$ cat src/rtl/vram_arb_pkg.sv
// Shared types and constants for the VRAM port arbiter and its palette file.
package vram_arb_pkg;

    localparam int VRAM_DEPTH  = 2048;
    localparam int PAL_ENTRIES = 8;
    localparam int PAL_SEL_BIT = 11;

    typedef enum logic [1:0] {
        IDLE,
        RD_WAIT,
        RESP
    } arb_state_t;

    typedef struct packed {
        logic [11:0] addr;
        logic        we;
        logic [3:0]  strb;
        logic [31:0] wdata;
    } axi_req_t;

    // Merge new data into an old word, one byte per strobe bit.
    function automatic logic [31:0] apply_strb(input logic [31:0] old_word,
                                               input logic [31:0] new_word,
                                               input logic [3:0]  strb);
        logic [31:0] result;
        result = old_word;
        for (int b = 0; b < 4; b++) begin
            if (strb[b]) begin
                result[b*8 +: 8] = new_word[b*8 +: 8];
            end
        end
        return result;
    endfunction

endpackage

$ cat src/rtl/palette_regfile.sv
// 8x32 palette register file with bytewise write strobes, one write port,
// one combinational read port and the whole file exported for the colour mapper.
module palette_regfile
    import vram_arb_pkg::*;
(
    input  logic        clk,
    input  logic        reset,
    input  logic        wr_en,
    input  logic [2:0]  wr_idx,
    input  logic [3:0]  wr_strb,
    input  logic [31:0] wr_data,
    input  logic [2:0]  rd_idx,
    output logic [31:0] rd_data,
    output logic [31:0] entries [PAL_ENTRIES]
);

    // Entries clear on reset; a write lands the cycle after it is presented.
    always_ff @(posedge clk) begin
        if (reset) begin
            for (int i = 0; i < PAL_ENTRIES; i++) begin
                entries[i] <= '0;
            end
        end else if (wr_en) begin
            entries[wr_idx] <= apply_strb(entries[wr_idx], wr_data, wr_strb);
        end
    end

    assign rd_data = entries[rd_idx];

endmodule

$ cat src/rtl/vram_port_arbiter.sv
// Arbitrates one single-port VRAM between display fetch (priority) and AXI
// register access; address bit 11 selects the internal palette file instead.
// Optional build macro: VRAM_ARB_STARVE_GUARD_EN forces an AXI grant after
// STARVE_LIMIT consecutive blocked cycles.
module vram_port_arbiter
    import vram_arb_pkg::*;
#(
    parameter int ADDR_W       = 12,
    parameter int VRAM_AW      = 11,
    parameter int STARVE_LIMIT = 15
) (
    input  logic               clk,
    input  logic               reset,
    input  logic               disp_req,
    input  logic [VRAM_AW-1:0] disp_addr,
    output logic               disp_gnt,
    output logic               disp_rvalid,
    output logic [31:0]        disp_rdata,
    input  logic               axi_valid,
    output logic               axi_ready,
    input  logic [ADDR_W-1:0]  axi_addr,
    input  logic               axi_we,
    input  logic [3:0]         axi_strb,
    input  logic [31:0]        axi_wdata,
    output logic               axi_rvalid,
    input  logic               axi_rready,
    output logic [31:0]        axi_rdata,
    output logic               mem_en,
    output logic [3:0]         mem_we,
    output logic [VRAM_AW-1:0] mem_addr,
    output logic [31:0]        mem_wdata,
    input  logic [31:0]        mem_rdata,
    output logic [31:0]        palette [PAL_ENTRIES]
);

    arb_state_t  state;
    axi_req_t    req;
    logic        pal_sel;
    logic        accept;
    logic        starve_force;
    logic        pal_wr;
    logic [31:0] pal_rdata;

    assign req     = '{addr: axi_addr, we: axi_we, strb: axi_strb, wdata: axi_wdata};
    assign pal_sel = req.addr[PAL_SEL_BIT];

`ifdef VRAM_ARB_STARVE_GUARD_EN
    localparam int CW = $clog2(STARVE_LIMIT + 1);
    logic [CW-1:0] starve_cnt;

    assign starve_force = (state == IDLE) && axi_valid && !pal_sel &&
                          (starve_cnt == CW'(STARVE_LIMIT));

    // Count consecutive blocked AXI VRAM cycles, saturating at the limit.
    always_ff @(posedge clk) begin
        if (reset) begin
            starve_cnt <= '0;
        end else if (accept || !(axi_valid && !pal_sel)) begin
            starve_cnt <= '0;
        end else if (starve_cnt != CW'(STARVE_LIMIT)) begin
            starve_cnt <= starve_cnt + 1'b1;
        end
    end
`else
    // Display has absolute priority; the starvation limit plays no role here.
    logic unused_starve_limit;
    assign unused_starve_limit = |STARVE_LIMIT;
    assign starve_force        = 1'b0;
`endif

    assign disp_gnt  = disp_req && !starve_force;
    assign axi_ready = axi_valid && (state == IDLE) && (pal_sel || !disp_gnt);
    assign accept    = axi_ready;
    assign pal_wr    = accept && pal_sel && req.we;

    // Display data comes straight off the RAM output in the cycle after its grant.
    assign disp_rdata = mem_rdata;

    // Steer the VRAM port: display first, then an accepted AXI VRAM access.
    always_comb begin
        mem_en    = 1'b0;
        mem_we    = 4'b0000;
        mem_addr  = '0;
        mem_wdata = '0;
        if (disp_gnt) begin
            mem_en   = 1'b1;
            mem_addr = disp_addr;
        end else if (accept && !pal_sel) begin
            mem_en    = 1'b1;
            mem_we    = req.we ? req.strb : 4'b0000;
            mem_addr  = req.addr[VRAM_AW-1:0];
            mem_wdata = req.wdata;
        end
    end

    // Display read-valid is the grant delayed by the RAM latency.
    always_ff @(posedge clk) begin
        if (reset) begin
            disp_rvalid <= 1'b0;
        end else begin
            disp_rvalid <= disp_gnt;
        end
    end

    // AXI read sequencing: VRAM reads wait one cycle for RAM data, palette reads
    // capture at accept; the response is held until the master takes it.
    always_ff @(posedge clk) begin
        if (reset) begin
            state      <= IDLE;
            axi_rvalid <= 1'b0;
            axi_rdata  <= '0;
        end else begin
            case (state)
                IDLE: begin
                    if (accept && !req.we) begin
                        if (pal_sel) begin
                            axi_rdata  <= pal_rdata;
                            axi_rvalid <= 1'b1;
                            state      <= RESP;
                        end else begin
                            state <= RD_WAIT;
                        end
                    end
                end
                RD_WAIT: begin
                    axi_rdata  <= mem_rdata;
                    axi_rvalid <= 1'b1;
                    state      <= RESP;
                end
                RESP: begin
                    if (axi_rready) begin
                        axi_rvalid <= 1'b0;
                        state      <= IDLE;
                    end
                end
                default: begin
                    state      <= IDLE;
                    axi_rvalid <= 1'b0;
                end
            endcase
        end
    end

    palette_regfile u_palette (
        .clk     (clk),
        .reset   (reset),
        .wr_en   (pal_wr),
        .wr_idx  (req.addr[2:0]),
        .wr_strb (req.strb),
        .wr_data (req.wdata),
        .rd_idx  (req.addr[2:0]),
        .rd_data (pal_rdata),
        .entries (palette)
    );

endmodule
$ cat config.mk
export PLATFORM = asap7
export DESIGN_NAME = vram_port_arbiter
export DESIGN_NICKNAME = d
export VERILOG_FILES = /design/src/rtl/vram_arb_pkg.sv /design/src/rtl/palette_regfile.sv /design/src/rtl/vram_port_arbiter.sv
export SDC_FILE = /design/constraint.sdc
export NUM_CORES = 1
export LEC_CHECK = 0
export BUFFER_PORTS_ARGS = -buffer_cell BUFx2_ASAP7_75t_R
export CAP_MARGIN = 0
export CORE_MARGIN = 0.5
export CORE_UTILIZATION = 50
export CORNER = BC
export CTS_BUF_LIST = BUFx8_ASAP7_75t_R
export DETAILED_ROUTE_END_ITERATION = 8
export GPL_TIMING_DRIVEN = 0
export PLACE_DENSITY = 0.75
export SYNTH_ARGS = -nofsm -noshare
export SYNTH_HDL_FRONTEND = slang
export SYNTH_SLANG_ARGS = --single-unit
$ cat constraint.sdc
# times in ps, capacitances in fF
create_clock -name clk -period 290 [get_ports clk]
set_clock_uncertainty 15 [all_clocks]
set_input_delay 58 -clock clk [delete_from_list [all_inputs] [get_ports clk]]
set_output_delay 58 -clock clk [all_outputs]
set_load 3 [all_outputs]
==> out/metrics.yaml, run 1 <==
dp_cells: 2589
p_int_mw: 2.47
wirelength_um: 8500
grt_max_degree: 12
clock_sinks: 292
numCtsBuffers: 36
drt_iter0_markers: 628
cp_num_cells: 5
initial_core_util: 0.508
worst-slew-pin-transition_ps: 80.1
p_leak_nw: 200
filler_cell_count: 2591
dpl.hpwl_um: 6600
p_seq_frac: 0.460
maxCapViolations: 0
power.share.clock: 0.370
dieArea_um2: 511
status: "complete, but fails checks"
synth_top_area_cell: "DFFHQNx1"
cts_root_buffer: "BUFx8"
die_y_um: 22.6
worstSetupEndpoint: "mem_addr[8]"
cp_cell_sequence: "AND2x4, OA211x2, BUFx6f, AO32x1, BUFx3"
holdWs_ps: 8.66
grt_usage: 0.191
max-slew-margin-rel: 0.750
seq_area_frac_synth: 0.365
rsz0062_at_grt: "yes"
die_w_um: 22.6
comb_power_share: 0.170
fin_ws_ps: -4.26
fin_nets: 2574
cp_max_fo: 5
period_share: 1.01
synth_cell_types: 32
grt_pass1_wl_um: 11700
place.gp.congestion: 0.643
hold_class: "input port to register"
total_power_mw: 3.41
dr.pass1.iters: 4
path_class: "register to output port"
dp_slack_ps: 7.01
syn_area_um2: 233
clk_latency_ps: 65
synth_fp_nets: 2063
drive_gt1_frac: 0.508
powerDensity_nw_per_um2: 12100
antenna_left: 0
worstPathRequired_ps: 217
overflow: 0
synth_area_per_cell_um2: 0.119
vias: 22339
synth_top_area_frac: 0.365
final-hold-violation-count: 0
p_sw_mw: 0.937
drc: 0
numPortBuffers: 465
period_needed_ps: 294
grt_pass1_vias: 19196
row_count: 79
cts_buffer_depth: 3
final_core_util: 0.614
tns_ps: -53.0
slew_viol_final: 0
coreArea_um2: 460
startpoint: "state[1]"
wl_per_cell_um: 3.20
htreeDepth: 2
reg2regPathDepth: 8
area_growth_pct: 20.8
cts_tree: "done"
end_kind: "output port"
crit_family: "compound AO/OA/AOI/OAI gates"
ir_worst_vdd_uv: 6430
crit_arrival_ps: 221
max_freq_mhz: 3400
cp-start-kind: "register"
r2r_slack_ps: 43
swShare: 0.275
cpMaxStageDelayCell: "DFFHQNx2"
postLayoutCellArea_um2: 282
cp.buffers_inverters: 2
yosysWarnings: 1
ys_ff_latch: 292
setup_viol: 26
violations: "negative setup slack"
ioPinCount: 469
final_cells: 2656
vias_per_cell: 8.41
antenna_cells: 0
place_area_um2: 272
rr_startpoint: "state[0]"
synth_cells: 1966
synthTopCellsByArea: "DFFHQNx1 (36%), OA211x2 (10%), AO221x1 (7.6%)"
cp_slowest_stage_delay_ps: 45
reg2reg_to: "u_palette.entries[229]"
path_clk_slew_ps: 12
-- area by class of cell --
cell class	count	area, µm²	area share
plain buffers	195	15.5	0.0550
clock buffers	42	7.35	0.0261
clock inverters	17	0.889	0.00315
inverters	379	16.6	0.0589
multi-input cells	1100	117	0.413
flip-flops and latches	292	85.2	0.302
well taps	158	4.61	0.0163
repair buffers	473	35.3	0.125
-- cell usage in the layout, fill, tap and decap left out, drive strengths merged --
cell type / synthesis / routed
AO22: 7 / 7
AO31: 21 / 21
AO32: 23 / 23
AND3: 84 / 84
AND4: 5 / 5
INV: 379 / 396
OR2: 64 / 64
OR4: 6 / 6
AO221: 122 / 122
AND2: 112 / 112
OA211: 210 / 211
OAI22: 3 / 3
AND5: 3 / 3
BUF: 196 / 710
AO21: 34 / 34
OR3: 129 / 129
OA21: 136 / 136
AO33: 1 / 1
AOI21: 2 / 2
NAND2: 132 / 132
NOR2: 5 / 5
DFFHQN: 292 / 292
-- Yosys cell counts (all sizes together) --
cell type  count
OR3          129
OR2           64
NOR2           5
AND5           3
OA211        210
OR4            6
BUF          196
AO21          34
AO221        122
AOI21          2
AND3          84
AND4           5
AO31          21
NAND2        132
AO33           1
AO22           7
DFFHQN       292
OA21         136
OAI22          3
INV          379
AO32          23
AND2         112
-- registers in the layout, summed over array words and instances, names as in the netlist --
| register | flops |
|---|---|
| u_palette.entries | 256 |
| axi_rdata | 32 |
| state | 2 |
| axi_rvalid | 1 |
| disp_rvalid | 1 |
-- how the worst min path moves through the flow --
| stage | from | endpoint | slack (ps) | cells past startpoint |
|---|---|---|---|---|
| after floorplan | axi_rvalid | axi_rvalid | 31 | 2 |
| after global placement | axi_rvalid | axi_rvalid | 33 | 2 |
| after detailed placement | axi_rvalid | axi_rvalid | 33 | 2 |
| after CTS | mem_rdata[14] | axi_rdata[14] | 7 | 3 |
| after global routing | mem_rdata[26] | axi_rdata[26] | 7 | 3 |
| final | mem_rdata[31] | axi_rdata[31] | 9 | 3 |
-- repair_timing --
item	in CTS	in global routing
endpoints found under the hold margin	3	0
pin swaps	8	8
setup buffers	4	0
gates cloned	2	1
resized for setup	42	23
hold buffers	2	0
endpoints found under the setup margin	49	43
-- power groups by stage --
| stage | Sequential (mW) | Clock, mW | Combinational [mW] |
|---|---|---|---|
| finish | 1.57 | 1.26 | 0.580 |
| global route | 1.57 | 1.29 | 0.592 |
| CTS | 1.57 | 1.24 | 0.567 |
| detailed placement | 1.61 | 0 | 0.554 |
| global placement | 1.61 | 0 | 0.551 |
| floorplan | 1.61 | 0 | 0.386 |
-- logic make-up (layout without fill, tap and decap cells) --
family                 Yosys count  count (layout)  synth area share
buffers and inverters          575            1106             0.137
AOI/OAI and AO/OA              559             560             0.293
and+or+nand+nor                540             540             0.205
DFF                            292             292             0.365
-- worst reg2reg max path: stages, from the launching register on --
cell      delay [ps]
DFFHQNx1          42
BUFx3             18
INVx1             14
OR4x1             37
OR4x1             34
BUFx3             21
BUFx4f            23
NAND2x1           14
OA211x2           20
-- layer usage --
metal / up-vias / global-route usage / wire length (µm)
M7: - / 0.00144 / 9
M6: 8 / 0 / 4
M5: 10 / 0.0572 / 450
M4: 450 / 0.0701 / 1360
M3: 2389 / 0.384 / 3990
M2: 11778 / 0.422 / 2680
M1: 7704 / - / -
Power figures use the tool's default switching activity.
==> inputs of run 2 (changes only) <==
==> constraint.sdc (replaced) <==
# times in ps, capacitances in fF
create_clock -name clk -period 298 [get_ports clk]
set_clock_uncertainty 15 [all_clocks]
set_input_delay 59.6 -clock clk [delete_from_list [all_inputs] [get_ports clk]]
set_output_delay 59.6 -clock clk [all_outputs]
set_load 3 [all_outputs]
==> run 2 against run 1 <==
  * Highest routed layer unchanged
  * Clock power decreased by 3%
  * Power fell by 2.9%
  * The flow still finishes with violations (negative setup slack)
  * Sequential power is 3% lower
  * Global-route usage barely moved
  * Worst setup slack gained 3.9 ps
  * Combinational power decreased by 3.6%
  * Via count is 1.1% lower
  * Critical path type unchanged
  * Register-to-register slack gained 6 ps
  * First-iteration DRC count is 2.4% lower
  * Cell area is 0.16% lower
  * Largest power group unchanged
  * Core utilization fell by 0.098 points
==> out/metrics.yaml, run 2 (synthesis results as in run 1) <==
initial_core_util: 0.508  # unchanged
path_clk_slew_ps: 12  # about the same
antenna_cells: 0  # unchanged
antenna_left: 0  # unchanged
rsz0062_at_grt: "yes"  # unchanged
max-slew-margin-rel: 0.750  # about the same
wl_per_cell_um: 3.19  # was 3.20 µm
cp_max_fo: 10  # was 5
grt_pass1_vias: 19193  # was 19196
dpl.hpwl_um: 6600  # unchanged
grt_max_degree: 12  # unchanged
row_count: 79  # unchanged
final_cells: 2655  # was 2656
dp_cells: 2589  # unchanged
die_w_um: 22.6  # unchanged
area_growth_pct: 20.7  # was 20.8%
grt_usage: 0.191  # about the same
numCtsBuffers: 36  # unchanged
fin_nets: 2573  # was 2574
ioPinCount: 469  # unchanged
powerDensity_nw_per_um2: 11700  # was 12100 nW/µm²
grt_pass1_wl_um: 11700  # about the same
regMostFlops: "u_palette.entries"  # unchanged
violations: "negative setup slack"  # unchanged
period_share: 1.00
dieArea_um2: 511  # unchanged
worst-slew-pin-transition_ps: 80.1  # about the same
path_class: "register to output port"  # unchanged
layout_commonest_cell: "BUFx2"  # unchanged
cts_root_buffer: "BUFx8"  # unchanged
overflow: 0  # unchanged
htreeDepth: 2  # unchanged
cp-start-kind: "register"  # unchanged
reg2reg_to: "u_palette.entries[229]"  # unchanged
slew_viol_final: 0  # unchanged
worstPathRequired_ps: 223  # was 217 ps
period_needed_ps: 298
min_path_cells: 3  # unchanged
route.m4.wl_um: 1380  # was 1360 µm
crit_arrival_ps: 224  # was 221 ps
place.gp.congestion: 0.643  # unchanged
hold_start: "mem_rdata[12]"  # was mem_rdata[31]
setup_viol: 4  # was 26
postLayoutCellArea_um2: 282  # about the same
dr.pass1.iters: 4  # unchanged
vias: 22097  # was 22339
clock_sinks: 292  # unchanged
wl_m2_um: 2650  # was 2680 µm
cts_tree: "done"  # unchanged
status: "complete, but fails checks"  # unchanged
vias_per_cell: 8.32  # was 8.41
drc: 0  # unchanged
final_cell_mix: "BUFx2 (605), INVx1 (389), DFFHQNx1 (291)"  # was BUFx2 (574), INVx1 (389), DFFHQNx1 (291)
final-hold-violation-count: 0  # unchanged
wirelength_um: 8460  # was 8500 µm
maxCapViolations: 0  # unchanged
drive_gt1_frac: 0.508  # about the same
die_y_um: 22.6  # unchanged
drt_iter0_markers: 613  # was 628
ir_worst_vdd_uv: 6240  # was 6430 µV
numPortBuffers: 465  # unchanged
rr_startpoint: "state[0]"  # unchanged
hold_class: "input port to register"  # unchanged
dr_wl_m3_um: 3970  # was 3990 µm
clk_latency_ps: 65  # about the same
fin_ws_ps: -0.345  # was -4.26 ps
top_regs: "u_palette.entries (256), axi_rdata (32), state (2)"  # unchanged
reg2regPathDepth: 8  # unchanged
largest_reg_flops: 256  # unchanged
p_leak_nw: 199  # was 200 nW
max_freq_mhz: 3350
whs_endpoint: "axi_rdata[12]"  # was axi_rdata[31]
place_area_um2: 272  # unchanged
cts_buffer_depth: 3  # unchanged
r2r_slack_ps: 48  # was 43 ps
end_kind: "output port"  # unchanged
coreArea_um2: 460  # unchanged
[run 2: stage by stage]
stage	total power, mW	TNS, ps	util	setup WS, ps	hold slack [ps]
floorplan	1.94	0	-	46.8	30.9
global placement	2.11	0	0.592	14.7	32.7
detailed placement	2.11	0	0.592	13.4	33.2
CTS	3.28	0	0.612	0.220	8.28
global route	3.35	-61.5	0.613	-5.65	8.20
finish	3.31	-0.640	0.613	-0.345	10.0
[run 2: worst max-delay path by stage]
| stage | from | to |
|---|---|---|
| after global placement | axi_addr[0] | u_palette.entries[135] |
| after CTS | state[1] | mem_addr[8] |
| after detailed placement | axi_addr[0] | u_palette.entries[135] |
| final | state[1] | mem_wdata[6] |
| after floorplan | state[1] | mem_addr[4] |
| after global routing | state[1] | mem_addr[8] |
[run 2: power breakdown]
part / switching [mW] / internal [mW] / total (mW)
clock: 0.573 / 0.651 / 1.22
combinational: 0.326 / 0.233 / 0.559
sequential: 0.0106 / 1.51 / 1.52
[run 2: per-layer routing]
| metal | global-route usage | share of wire |
|---|---|---|
| M2 | 0.422 | 0.31 |
| M3 | 0.383 | 0.47 |
| M4 | 0.0701 | 0.16 |
| M5 | 0.0586 | 0.053 |
| M6 | 0 | 0 |
| M7 | 0.00144 | 0.00071 |
[run 2: worst max-delay path, stage by stage (launching register included)]
cell,delay [ps]
DFFHQNx2,46
AND2x4,18
OA211x2,35
BUFx4f,22
AND3x1,16
BUFx2,16
[run 2: timing repair]
action | CTS | global route
setup endpoints to repair | 49 | 24
gates resized for setup | 19 | 14
cloned | 2 | 0
pin swaps | 2 | 10
setup buffers | 4 | 0
endpoints found under the hold margin | 2 | 0
hold buffers | 2 | 0
[run 2: cell type report]
| class | count | area [µm²] |
|---|---|---|
| Timing Repair Buffer | 472 | 34.8 |
| Fill cell | 2586 | 178 |
| Sequential cell | 292 | 85.2 |
| Clock inverter | 17 | 0.889 |
| Tap cell | 158 | 4.61 |
| Inverter | 379 | 16.6 |
| Buffer | 195 | 15.5 |
| Multi-Input combinational cell | 1100 | 117 |
| Clock buffer | 42 | 7.35 |
